## config.mk

```make
export PLATFORM = asap7
export DESIGN_NAME = pending_prio_encoder_flat
export DESIGN_NICKNAME = d
export VERILOG_FILES = /design/src/rtl/pending_prio_encoder_pkg.sv /design/src/rtl/pending_prio_encoder_if.sv /design/src/rtl/pending_prio_encoder_prio_pick.sv /design/src/rtl/pending_prio_encoder.sv /design/src/flat_wrapper.sv
export SDC_FILE = /design/constraint.sdc
export NUM_CORES = 1
export LEC_CHECK = 0
export BUFFER_PORTS_ARGS = -buffer_cell BUFx2_ASAP7_75t_R
export CORE_MARGIN = 1.2
export CORE_UTILIZATION = 30
export CORNER = TC
export CTS_CLUSTER_SIZE = 10
export DETAILED_ROUTE_END_ITERATION = 12
export PLACE_DENSITY_LB_ADDON = 0.3
export SETUP_SLACK_MARGIN = 15.0
export SYNTH_ARGS = -nofsm -noshare
export SYNTH_HDL_FRONTEND = slang
export SYNTH_SLANG_ARGS = --single-unit
```

## constraint.sdc

```tcl
# times in ps, capacitances in fF
create_clock -name clk -period 538 [get_ports clk]
set_clock_uncertainty 20 [all_clocks]
set_input_delay 80.7 -clock clk [delete_from_list [all_inputs] [get_ports clk]]
set_output_delay 80.7 -clock clk [all_outputs]
set_load 5 [all_outputs]
```

## src/rtl/pending_prio_encoder_pkg.sv

```systemverilog
// Shared constants and width helper for the pending priority encoder slice.
package pending_prio_encoder_pkg;

  localparam int unsigned PE_DEF_N = 16;

  function automatic int unsigned pe_clog2(input int unsigned v);
    int unsigned w;
    w = 0;
    while ((64'd1 << w) < 64'(v)) w++;
    return w;
  endfunction

endpackage

```

## src/rtl/pending_prio_encoder_if.sv

```systemverilog
// Request/mask inputs and valid/ready index output of the pending priority encoder.
interface pending_prio_encoder_if
  import pending_prio_encoder_pkg::*;
#(
  parameter int unsigned N = PE_DEF_N
);

  localparam int unsigned IDX_W = pe_clog2(N);

  logic [N-1:0]     req_i;
  logic [N-1:0]     mask_i;
  logic             mode_i;
  logic             out_ready;
  logic             out_valid;
  logic [IDX_W-1:0] out_idx;
  logic [N-1:0]     pending_o;
  logic             busy_o;

  modport master (
    output req_i, mask_i, mode_i, out_ready,
    input  out_valid, out_idx, pending_o, busy_o
  );

  modport slave (
    input  req_i, mask_i, mode_i, out_ready,
    output out_valid, out_idx, pending_o, busy_o
  );

endinterface

```

## src/rtl/pending_prio_encoder_prio_pick.sv

```systemverilog
// Combinational highest-set-bit picker with optional round-robin start point.
module prio_pick #(
  parameter int unsigned N     = 16,
  parameter int unsigned IDX_W = 4
) (
  input  logic [N-1:0]     vec,
  input  logic [IDX_W-1:0] start_ptr,
  input  logic             rr_en,
  output logic [IDX_W-1:0] idx,
  output logic             any
);

  localparam logic [IDX_W:0] N_W = (IDX_W+1)'(N);

  logic [IDX_W-1:0] w_shift;
  logic [2*N-1:0]   w_dbl;
  logic [N-1:0]     w_rot;
  logic [IDX_W-1:0] w_hit;
  logic [IDX_W:0]   w_sum;
  logic [IDX_W:0]   w_wrap;
  logic             w_unused;

  // Rotate so bit (start-1) lands on the top position; scan then runs downward from there.
  assign w_shift  = rr_en ? start_ptr : '0;
  assign w_dbl    = {vec, vec} >> w_shift;
  assign w_rot    = w_dbl[N-1:0];
  assign w_unused = ^w_dbl[2*N-1:N];

  always_comb begin
    w_hit = '0;
    for (int unsigned i = 0; i < N; i++) begin
      if (w_rot[i]) w_hit = i[IDX_W-1:0];
    end
  end

  assign w_sum  = {1'b0, w_hit} + {1'b0, w_shift};
  assign w_wrap = w_sum - N_W;
  assign idx    = (w_sum >= N_W) ? w_wrap[IDX_W-1:0] : w_sum[IDX_W-1:0];
  assign any    = |vec;

endmodule

```

## src/rtl/pending_prio_encoder.sv

```systemverilog
// Sticky pending register with masked fixed/round-robin selection on a valid/ready output.
module pending_prio_encoder
  import pending_prio_encoder_pkg::*;
#(
  parameter int unsigned N = PE_DEF_N
) (
  input  logic                 clk,
  input  logic                 rst_n,
  pending_prio_encoder_if.slave bus
);

  localparam int unsigned IDX_W = pe_clog2(N);

  localparam logic [0:0] S_IDLE  = 1'b0;
  localparam logic [0:0] S_OFFER = 1'b1;

  logic [0:0]       r_state;
  logic [N-1:0]     r_pending;
  logic [IDX_W-1:0] r_idx;
  logic [IDX_W-1:0] r_rr_ptr;

  logic             w_grant;
  logic [N-1:0]     w_clr;
  logic [N-1:0]     w_elig;
  logic [IDX_W-1:0] w_start;
  logic [IDX_W-1:0] w_pick;
  logic             w_any;

  assign w_grant = (r_state == S_OFFER) && bus.out_ready;
  assign w_clr   = w_grant ? ({{(N-1){1'b0}}, 1'b1} << r_idx) : '0;
  assign w_elig  = r_pending & bus.mask_i & ~w_clr;
  // A back-to-back pick must scan from the index being granted right now, not the stale pointer.
  assign w_start = w_grant ? r_idx : r_rr_ptr;

  prio_pick #(
    .N     (N),
    .IDX_W (IDX_W)
  ) u_pick (
    .vec       (w_elig),
    .start_ptr (w_start),
    .rr_en     (bus.mode_i),
    .idx       (w_pick),
    .any       (w_any)
  );

  always_ff @(posedge clk or negedge rst_n) begin
    if (!rst_n) begin
      r_state   <= S_IDLE;
      r_pending <= '0;
      r_idx     <= '0;
      r_rr_ptr  <= '0;
    end else begin
      r_pending <= (r_pending & ~w_clr) | bus.req_i;
      case (r_state)
        S_IDLE: begin
          if (w_any) begin
            r_state <= S_OFFER;
            r_idx   <= w_pick;
          end
        end
        S_OFFER: begin
          if (bus.out_ready) begin
            r_rr_ptr <= r_idx;
            if (w_any) r_idx   <= w_pick;
            else       r_state <= S_IDLE;
          end
        end
      endcase
    end
  end

  assign bus.out_valid = (r_state == S_OFFER);
  assign bus.out_idx   = r_idx;
  assign bus.pending_o = r_pending;
  assign bus.busy_o    = |(r_pending & bus.mask_i);

endmodule

```

## src/flat_wrapper.sv

```systemverilog
// flat-port wrapper written by rule: the top's interface ports become plain ports
module pending_prio_encoder_flat import pending_prio_encoder_pkg::*;
#(
  parameter int unsigned N = PE_DEF_N
)
  (clk, rst_n, bus_req_i, bus_mask_i, bus_mode_i, bus_out_ready, bus_out_valid, bus_out_idx, bus_pending_o, bus_busy_o);
  pending_prio_encoder_if #(.N(N)) bus_i ();
  input  logic clk;
  input  logic rst_n;
  input wire logic [$bits(bus_i.req_i)-1:0] bus_req_i;
  input wire logic [$bits(bus_i.mask_i)-1:0] bus_mask_i;
  input wire logic [$bits(bus_i.mode_i)-1:0] bus_mode_i;
  input wire logic [$bits(bus_i.out_ready)-1:0] bus_out_ready;
  output wire logic [$bits(bus_i.out_valid)-1:0] bus_out_valid;
  output wire logic [$bits(bus_i.out_idx)-1:0] bus_out_idx;
  output wire logic [$bits(bus_i.pending_o)-1:0] bus_pending_o;
  output wire logic [$bits(bus_i.busy_o)-1:0] bus_busy_o;
  assign bus_i.req_i = bus_req_i;
  assign bus_i.mask_i = bus_mask_i;
  assign bus_i.mode_i = bus_mode_i;
  assign bus_i.out_ready = bus_out_ready;
  assign bus_out_valid = bus_i.out_valid;
  assign bus_out_idx = bus_i.out_idx;
  assign bus_pending_o = bus_i.pending_o;
  assign bus_busy_o = bus_i.busy_o;
  pending_prio_encoder #(.N(N)) u_core (.clk(clk), .rst_n(rst_n), .bus(bus_i));
endmodule
```

After elaboration in Yosys (flattened, before gate mapping)
Index checks and enable logic that the tools add are counted.
W data, S select, Z words.
{"block": "totals", "elab_cells": 45, "inputBits": 36, "ff_bits": 25}
{"block": "op_classes", "n_eq_ne": 1, "order_cmp": 1, "addsub": 2, "n_mux": 25, "reduce_logical": 4, "n_bitwise": 6, "n_shift": 2}
{"operator": "$mux W4", "n": 19}
{"operator": "$and A16 B16 Y16", "n": 3}
{"operator": "$reduce_or A16 Y1", "n": 2}
{"operator": "$shr A32 B4 Y16", "n": 1}
{"operator": "$mux W16", "n": 1}
{"operator": "$not A16 Y16", "n": 1}
{"operator": "$or A16 B16 Y16", "n": 1}
{"operator": "$shl A1 B4 Y16 const A", "n": 1}
{"operator": "$pmux W4 S2", "n": 1}
{"operator": "$add A4 B4 Y5", "n": 1}
{"operator": "$ge A5 B5 Y1 const B", "n": 1}
{"operator": "$sub A4 B1 Y4 const B", "n": 1}
{"operator": "$mux W1", "n": 3}
{"operator": "$ne A2 B2 Y1 const B", "n": 1}
{"operator": "$pmux W1 S2", "n": 1}
{"operator": "$reduce_and A2 Y1", "n": 1}
{"operator": "$logic_and A1 B1 Y1", "n": 1}
{"operator": "$not A1 Y1", "n": 1}

Depth between registers and ports, before layout
Gate-level depths: netlist (run 1).
{"block": "depth", "word_depth": 26, "ltp_mapped": 17, "mapped_depth_nobuf": 14}

Cells and area by module
Synthesis (run 1) repeated with hierarchy kept, for this count alone.
{"block": "hier_totals", "hier_cells": 330, "area_unflattened_um2": 41.713}
{"mod": "prio_pick", "instances": 1, "seq_area_each_um2": 0.000, "area_per_inst_um2": 22.832, "cells_each": 199}
{"mod": "pending_prio_encoder", "instances": 1, "seq_area_each_um2": 9.477, "area_per_inst_um2": 18.881, "cells_each": 131}

Least setup slack after synthesis (run 1)
OpenSTA, ideal clock, no wires.
{"block": "synth_path", "path_type": "flip-flop to flip-flop", "from": "register u_core.r_idx[0] (netlist: u_core.bus.out_idx[0])", "to": "register u_core.r_idx[2] (netlist: u_core.bus.out_idx[2])", "n_path_buf": 3, "arrival_ps": 532.0, "setup_slack_ps": -33.2, "stages_incl_launch_ff": 16, "path_cell_list": "DFFASRHQNx1 BUFx3 OR4x2 BUFx2 AND4x2 NOR2x1 AOI211x1 OR3x1 AO22x1 OR4x1 OA211x2 BUFx6f FAx1 XNOR2x2 XNOR2x2 AO21x1"}
{"block": "synth_via", "elab_chain_cells": 26, "elab_cells_between_ends": 30, "classes_between": "2 x add/sub; 1 x order compare; 2 x shift; 22 x mux; 2 x bitwise; 1 x reduce/logical"}
{"item": "start, declared", "line_no": "pending_prio_encoder.sv:19", "text": "logic [IDX_W-1:0] r_idx;"}
{"item": "start signal, assigned", "line_no": "pending_prio_encoder.sv:58", "text": "r_idx <= w_pick;"}
{"item": "start signal, assigned", "line_no": "pending_prio_encoder.sv:64", "text": "if (w_any) r_idx <= w_pick;"}
{"item": "$shl A1 B4 Y16", "line_no": "pending_prio_encoder.sv:30", "text": "assign w_clr = w_grant ? ({{(N-1){1'b0}}, 1'b1} << r_idx) : '0;"}
{"item": "$mux W16", "line_no": "pending_prio_encoder.sv:30"}
{"item": "$not A16 Y16", "line_no": "pending_prio_encoder.sv:31", "text": "assign w_elig = r_pending & bus.mask_i & ~w_clr;"}
{"item": "$and A16 B16 Y16", "line_no": "pending_prio_encoder.sv:31"}
{"item": "$shr A32 B4 Y16", "line_no": "pending_prio_encoder_prio_pick.sv:25", "text": "assign w_dbl = {vec, vec} >> w_shift;"}
{"item": "$mux W1", "line_no": "pending_prio_encoder_prio_pick.sv:32", "text": "if (w_rot[i]) w_hit = i[IDX_W-1:0];"}
{"item": "$mux W4 (14 in series)", "line_no": "pending_prio_encoder_prio_pick.sv:32"}
{"item": "$add A4 B4 Y5", "line_no": "pending_prio_encoder_prio_pick.sv:36", "text": "assign w_sum = {1'b0, w_hit} + {1'b0, w_shift};"}
{"item": "$sub A4 B1 Y4 or $ge A5 B5 Y1 (tied branches)", "line_no": "pending_prio_encoder_prio_pick.sv:37, pending_prio_encoder_prio_pick.sv:38"}
{"item": "$mux W4", "line_no": "pending_prio_encoder_prio_pick.sv:38", "text": "assign idx = (w_sum >= N_W) ? w_wrap[IDX_W-1:0] : w_sum[IDX_W-1:0];"}
{"item": "$mux W4 *", "line_no": "pending_prio_encoder.sv:56, pending_prio_encoder.sv:64"}
{"item": "$mux W4", "line_no": "pending_prio_encoder.sv:62", "text": "if (bus.out_ready) begin"}
{"item": "$pmux W4 S2 *", "line_no": "pending_prio_encoder.sv:54", "text": "case (r_state)"}
Every way passes the cells marked *; elsewhere a longest branch is shown, timed or not. The select of a mux whose other input is x is not followed.
A chain may end at the register's enable or synchronous reset.

Worst setup path in the final report (run 1)
{"block": "layout_path", "from": "register u_core.r_idx[2] (netlist: u_core.bus.out_idx[2])", "to": "register u_core.r_idx[2] (netlist: u_core.bus.out_idx[2])"}
Same word-level chain as after synthesis.

==> results of run 1 <==
==> repair_timing <==
action                     4_1_cts  5_1_grt
cloned                           0        3
gates resized for setup          2        6
pin swaps                        5       16
setup buffers                    3       12
setup endpoints to repair        3        4
==> critical path, cell delays in order, from the launching register on <==
cell         delay [ps]
DFFASRHQNx1          81
BUFx3                32
BUFx6f               18
OR5x1                49
BUFx3                25
AND4x1               16
AO221x1              41
AO21x1               27
OA33x2               39
OR5x1                42
AO211x2              29
AO31x2               24
FAx1                 24
XNOR2x2              41
XNOR2x2              28
AO21x1               18
==> through the flow <==
step,setup WS (ps),cell area [µm²],total power [W],std cells
floorplan,-26.4,53.1,0.000438,452
global placement,-53.2,68.0,0.000583,690
detailed placement,-59.3,68.0,0.000585,690
CTS,-28.9,69.0,0.000625,697
global route,-39.9,70.8,0.000660,712
finish,-31.7,70.8,0.000640,712
==> cell usage in the layout, fill, tap and decap left out, types with 4 or more instances in the layout <==
master,instances
BUFx3,109
AND2x2,58
BUFx2,58
AO21x1,29
OR4x1,26
NAND2x1,25
AND3x1,25
AO221x1,25
DFFASRHQNx1,25
TIEHIx1,25
INVx1,24
AND4x1,17
BUFx6f,17
OR3x1,16
OA211x2,14
OR5x1,10
NOR3x1,7
AO211x2,7
AOI21x1,7
AO32x1,7
AOI211x1,7
OAI21x1,6
AND5x1,6
INVx2,5
OR2x2,5
NOR2x1,5
AND4x2,4
AOI22x1,4
OAI22x1,4
==> power by group through the flow <==
stage / Combinational (W) / Clock (W) / Sequential [W]
after floorplan: 0.000360 / 0 / 0.0000773
after global placement: 0.000502 / 0 / 0.0000809
after detailed placement: 0.000504 / 0 / 0.0000809
after CTS: 0.000509 / 0.0000372 / 0.0000788
after global routing: 0.000544 / 0.0000385 / 0.0000783
final: 0.000526 / 0.0000363 / 0.0000778
==> path summary, 6_finish.rpt <==
check                                                   from                                 end  slack [ps]  cells past startpoint
setup / recovery           u_core.bus.out_idx[2]$_DFFE_PN0P_   u_core.bus.out_idx[2]$_DFFE_PN0P_         -32                     15
max in group asynchronous                              rst_n   u_core.bus.out_idx[1]$_DFFE_PN0P_         452                      1
hold / removal                                  bus_req_i[4]   u_core.bus.pending_o[4]$_DFF_PN0_          14                      3
min in group asynchronous                              rst_n  u_core.bus.pending_o[13]$_DFF_PN0_          15                      1
hold reg to reg            u_core.bus.pending_o[4]$_DFF_PN0_   u_core.bus.pending_o[4]$_DFF_PN0_          48                      1
setup reg to reg           u_core.bus.out_idx[2]$_DFFE_PN0P_   u_core.bus.out_idx[2]$_DFFE_PN0P_         -32                     15
==> per-layer routing <==
layer	wire (µm)	vias to the layer above	track usage (%)
M1	-	2037	-
M2	596	2914	18.6
M3	828	471	16.6
M4	219	65	2.28
M5	60	0	1.72
M6	0	0	0
M7	0	-	0
==> state kept, by name (all words and copies together), names as in the netlist <==
signal and cells:
u_core.bus.out_valid 1, u_core.bus.pending_o 16, u_core.r_rr_ptr 4, u_core.bus.out_idx 4
==> cells by family after synthesis <==
family,Yosys count,synth area share (%)
other,1,0.0849
DFF,25,18.4
AOI/OAI and AO/OA,128,32.6
xor gates and xnor gates,3,0.934
buffers and inverters,57,7.41
and+or+nand+nor,212,40.0
adders and majority gates,2,0.651
==> area by class of cell <==
| type | instances | area, µm² |
|---|---|---|
| clock buffers | 4 | 0.510 |
| fillers | 848 | 94.4 |
| inverters | 32 | 1.59 |
| multi-input cells | 347 | 38.9 |
| flip-flops and latches | 25 | 9.48 |
| well taps | 94 | 2.74 |
| tie cells | 25 | 1.09 |
| repair buffers | 185 | 16.5 |
==> summary.txt, run 1 <==
Run status
  • Outcome: finished with violations
  • Violated checks: negative setup slack

Drt
  • DR vias: 5487
  • Detailed Routing Iterations Pass 1: 4
  • WL/cell: 2.39 µm
  • Average via count per standard cell: 7.71
  • Post-route ant nets: 0
  • 1st-iter DRT viols: 212
  • Routed WL: 1700 µm
  • DR DRC count: 0

Global routing
  • GRT Total Usage: 8.13%
  • First-pass GRT wire length: 2580 µm
  • Vias in the first global route: 4886
  • Largest net degree at the start of global routing: 26
  • Grt ovf: 0

Critical path
  • Kind of end point of the critical path: register
  • Critical Path RT: 560 ps
  • CP Max Fanout: 5
  • Worst Path Arrival: 592 ps
  • CP Launch Type: register
  • Crit Path Category: register to register

Run
  • Maxcap violations: 0

Yosys
  • Top cells by area, synth: DFFASRHQNx1, AND2x2, AO221x1, OR4x1, AO21x1
  • Most instantiated cells after synthesis: AND2x2, AO21x1, AND3x1, INVx1, OR4x1
  • Post-synthesis async set-or-reset flop share: 100%
  • Synth Instances: 428
  • #FFs+latches synth: 25
  • Synth Flop Type: DFFASRHQNx1
  • Post-synthesis sequential area ratio: 18.4%
  • Most instantiated library cell after synthesis: AND2x2
  • Synth warn: 1
  • Area share of the largest cell type after synthesis: 18.4%
  • Synth cell types: 47
  • Syn avg cell area: 0.120 µm²
  • Post-Syn Area: 51.5 µm²
  • Largest area contributor in the netlist: DFFASRHQNx1

Clocking
  • Max clock buf depth: 2
  • Clk sinks: 25
  • Root buffer cell: BUFx4
  • CTS tree: built
  • Clock buffers created by TritonCTS: 3
  • H-tree depth: 1
  • Clock latency on the worst-skew pair: 58 ps
  • Clock transition at the registers of the reported paths: 32 ps
  • Hold-fix buffers, CTS: 0

Layout
  • Share of layout cells above drive strength 1: 50.2%
  • Area Overhead vs Synth: 37.4%
  • Nets: 656
  • ANT cells: 0
  • Final Util: 42.9%

STA
  • Max Slew Vio Count: 0
  • # setup viols final: 2
  • Post-route clock period utilization: 106%
  • FMAX: 1.76 GHz
  • Final hold vios: 0
  • Least-Margin Pin Slew: 114 ps
  • RSZ-0062 raised after global routing: true
  • Rel. slew slack: 64.3%
  • Final worst setup slack: -31.7 ps
  • Tmin final: 570 ps
  • TNS Setup: -46.9 ps
  • Hold Worst Slack: 14.3 ps

Power
  • IR drop worst, VDD: 0.00198 V
  • Clk pwr share: 5.7%
  • Leakage: 62.0 nW
  • PwrDens: 9050 mW/mm²
  • Cell internal pwr: 0.000353 W
  • Switching part of the total: 44.8%
  • Sequential share of power: 12.1%
  • Psw: 0.000287 W
  • Combinational Power Share: 82.2%

Floorplan
  • Core box area: 165 µm²
  • Die area: 240 µm²
  • Die Span X: 15.5 µm
  • Initial Utilization: 31.2%
  • Placement Rows: 47
  • IO Count: 58
  • Die height: 15.5 µm

Hold path
  • Hold Crit Class: input port to register

Placement
  • Hpwl dp: 1400 µm
  • I/O Buffers: 57
  • GPL Wtd Cong: 0.615
No activity file was read; power rests on OpenSTA's default activity.
==> run 2, diff against run 1 <==
- CORE_UTILIZATION: 30 -> 53
==> run 2 against run 1 <==
Compared with the run above:
- clock power decreased by 12%
- worst setup slack got worse by 5.6 ps
- sequential power increased by 2%
- largest power group unchanged
- first-iteration DRC count increased by 12%
- cell count decreased by 2.5%
- core utilization increased by 33 points
- the run still ends with negative setup slack unresolved
==> summary.txt, run 2 (synthesized netlist as in run 1, its figures left out) <==
Drt
  • DR vias: 5698 (+3.8%)
  • Detailed Routing Iterations Pass 1: 4 (unchanged)
  • Routed WL: 1690 µm (-0.59%)
  • 1st-iter DRT viols: 238 (+12%)
  • Average via count per standard cell: 8.21 (+6.5%)
  • WL/cell: 2.44 µm (+2.0%)
  • DR DRC count: 0 (unchanged)
  • Post-route ant nets: 0 (unchanged)

Layout
  • Share of layout cells above drive strength 1: 50.3% (+0.16 points)
  • ANT cells: 0 (unchanged)
  • Nets: 662 (+0.91%)
  • Final non-filler cell total: 694 (-2.5%)
  • Commonest cells after routing, fill and taps aside: BUFx3, BUFx2, AND2x2
  • Post-route cell area: 69.9 µm² (-1.2%)
  • Area Overhead vs Synth: 35.7%
  • Commonest non-fill, non-tap cell in the layout: BUFx3
  • Max reg flops: 16 (unchanged)

Power
  • IR drop worst, VDD: 0.00325 V (+64%)
  • Cell internal pwr: 0.000350 W (-1.0%)
  • Psw: 0.000290 W (+0.99%)
  • Combinational Power Share: 82.5% (+0.3 points)
  • Clk pwr share: 5.0% (-0.7 points)
  • Switching part of the total: 45.3% (+0.49 points)
  • PwrDens: 9150 mW/mm² (+1.1%)
  • Sequential share of power: 12.5% (+0.4 points)
  • Leakage: 61.6 nW (-0.61%)

Run status
  • Violated checks: negative setup slack
  • Outcome: finished with violations

Clocking
  • Clock buffers created by TritonCTS: 3 (unchanged)
  • Clk sinks: 25 (unchanged)
  • H-tree depth: 1 (unchanged)
  • CTS tree: built
  • Max clock buf depth: 2 (unchanged)
  • Clock transition at the registers of the reported paths: 49 ps (+17 ps)
  • Clock latency on the worst-skew pair: 55 ps (-3 ps)
  • Hold-fix buffers, CTS: 0 (unchanged)
  • Root buffer cell: BUFx2

STA
  • FMAX: 1.74 GHz (-0.97%)
  • RSZ-0062 raised after global routing: true
  • # setup viols final: 3 (+1)
  • Tmin final: 575 ps (+5.56 ps)
  • Rel. slew slack: 60.8% (-3.5 points)
  • Post-route clock period utilization: 107% (+1.0 points)
  • Max Slew Vio Count: 0 (unchanged)
  • Final hold vios: 0 (unchanged)
  • Least-Margin Pin Slew: 125 ps (+11.2 ps)
  • Final worst setup slack: -37.3 ps (-5.56 ps)
  • TNS Setup: -66.6 ps (-19.7 ps)

Critical path
  • Crit Path Category: register to register
  • Kind of end point of the critical path: register
  • CP Launch Type: register
  • CP Max Fanout: 5 (unchanged)
  • Critical Path RT: 561 ps (about the same)
  • Worst Path Arrival: 598 ps (+6 ps)

Floorplan
  • IO Count: 58 (unchanged)
  • Core box area: 92.4 µm² (-44%)
  • Die Span X: 12.3 µm (-21%)
  • Initial Utilization: 55.8% (+25 points)
  • Placement Rows: 35 (-26%)
  • Die height: 12.3 µm (-21%)
  • Die area: 150 µm² (-37%)

Placement
  • Dpl cell area: 68.2 µm² (+0.26%)
  • Hpwl dp: 1360 µm (-2.4%)
  • Inst Count DP: 678 (-1.7%)
  • I/O Buffers: 57 (unchanged)
  • GPL Wtd Cong: 0.655 (+6.4%)

Global routing
  • First-pass GRT wire length: 2610 µm (+1.0%)
  • Largest net degree at the start of global routing: 26 (unchanged)
  • GRT Total Usage: 13.3% (+5.2 points)
  • Grt ovf: 0 (unchanged)
  • Vias in the first global route: 5112 (+4.6%)

Hold path
  • Hold Crit Class: input port to asynchronous set/reset pin

Run
  • Maxcap violations: 0 (unchanged)
-- run 2: changes by cell type in the layout (fill, tap and decap cells not counted), moves of 2 or more --
| cell | delta |
|---|---|
| BUFx6f | -3 |
| BUFx4 | -3 |
| NAND2x1 | -2 |
| AND4x1 | +2 |
| BUFx2 | +2 |
| BUFx3 | +11 |
| AND4x2 | -2 |
-- run 2: power by group through the flow --
stage                     logic (W)  registers (W)  clock network, W
after floorplan            0.000360      0.0000773                 0
after global placement     0.000501      0.0000819                 0
after detailed placement   0.000506      0.0000818                 0
after CTS                  0.000517      0.0000796         0.0000319
after global routing       0.000544      0.0000803         0.0000335
final                      0.000528      0.0000797         0.0000321
-- run 2: final timing paths --
check                                                  startpoint                                  to  slack (ps)  cells after the start
worst max-delay path            u_core.bus.out_idx[2]$_DFFE_PN0P_   u_core.bus.out_idx[2]$_DFFE_PN0P_         -37                     15
worst min register to register  u_core.bus.pending_o[4]$_DFF_PN0_   u_core.bus.pending_o[4]$_DFF_PN0_          50                      1
max in group asynchronous                                   rst_n   u_core.bus.out_idx[0]$_DFFE_PN0P_         448                      1
min in group clk                                     bus_req_i[4]   u_core.bus.pending_o[4]$_DFF_PN0_          12                      3
worst min-delay path                                        rst_n  u_core.bus.pending_o[15]$_DFF_PN0_          11                      1
worst max register to register  u_core.bus.out_idx[2]$_DFFE_PN0P_   u_core.bus.out_idx[2]$_DFFE_PN0P_         -37                     15
-- run 2: metal layers --
| metal | wire (µm) | GRT usage, % | up-vias |
|---|---|---|---|
| M1 | - | - | 2048 |
| M5 | 94 | 3.95 | 2 |
| M4 | 267 | 3.75 | 127 |
| M7 | 0 | 0 | - |
| M3 | 821 | 27.3 | 638 |
| M6 | 0 | 0 | 0 |
| M2 | 509 | 29.3 | 2883 |
-- run 2: timing repair --
item | CTS | global route
pin swaps | 17 | 9
resized for setup | 0 | 7
setup buffers | 8 | 3
endpoints found under the setup margin | 3 | 4
endpoints found under the hold margin | 0 | 0
gates cloned | 1 | 0
-- run 2: layout make-up --
class	instances	area (µm²)
Sequential cell	25	9.48
Tie cell	25	1.09
Fill cell	475	22.5
Multi-Input combinational cell	346	38.5
Tap cell	70	2.04
Timing Repair Buffer	192	16.8
Inverter	32	1.56
Clock buffer	4	0.423
-- run 2: critical path, stage by stage, from the launching register on --
cell and delay (ps):
DFFASRHQNx1 84, BUFx6f 29, BUFx6f 18, OR5x1 61
OA211x2 51, BUFx3 20, AOI211x1 18, OA33x2 32
NAND2x1 10, AO21x1 27, OR4x1 38, OA211x2 41
FAx1 26, XNOR2x2 41, XNOR2x2 28, AO21x1 18
-- run 2: metrics by stage --
stage	hold WS (ps)	setup WS, ps	total power, W	utilization (%)
2_1_floorplan	39.5	-26.4	0.000438	-
3_3_place_gp	49.9	-47.0	0.000583	73.8
3_5_place_dp	51.5	-53.4	0.000588	73.8
4_1_cts	13.6	-29.5	0.000628	75.2
5_1_grt	11.7	-42.1	0.000657	75.7
6_report	11.3	-37.3	0.000639	75.7
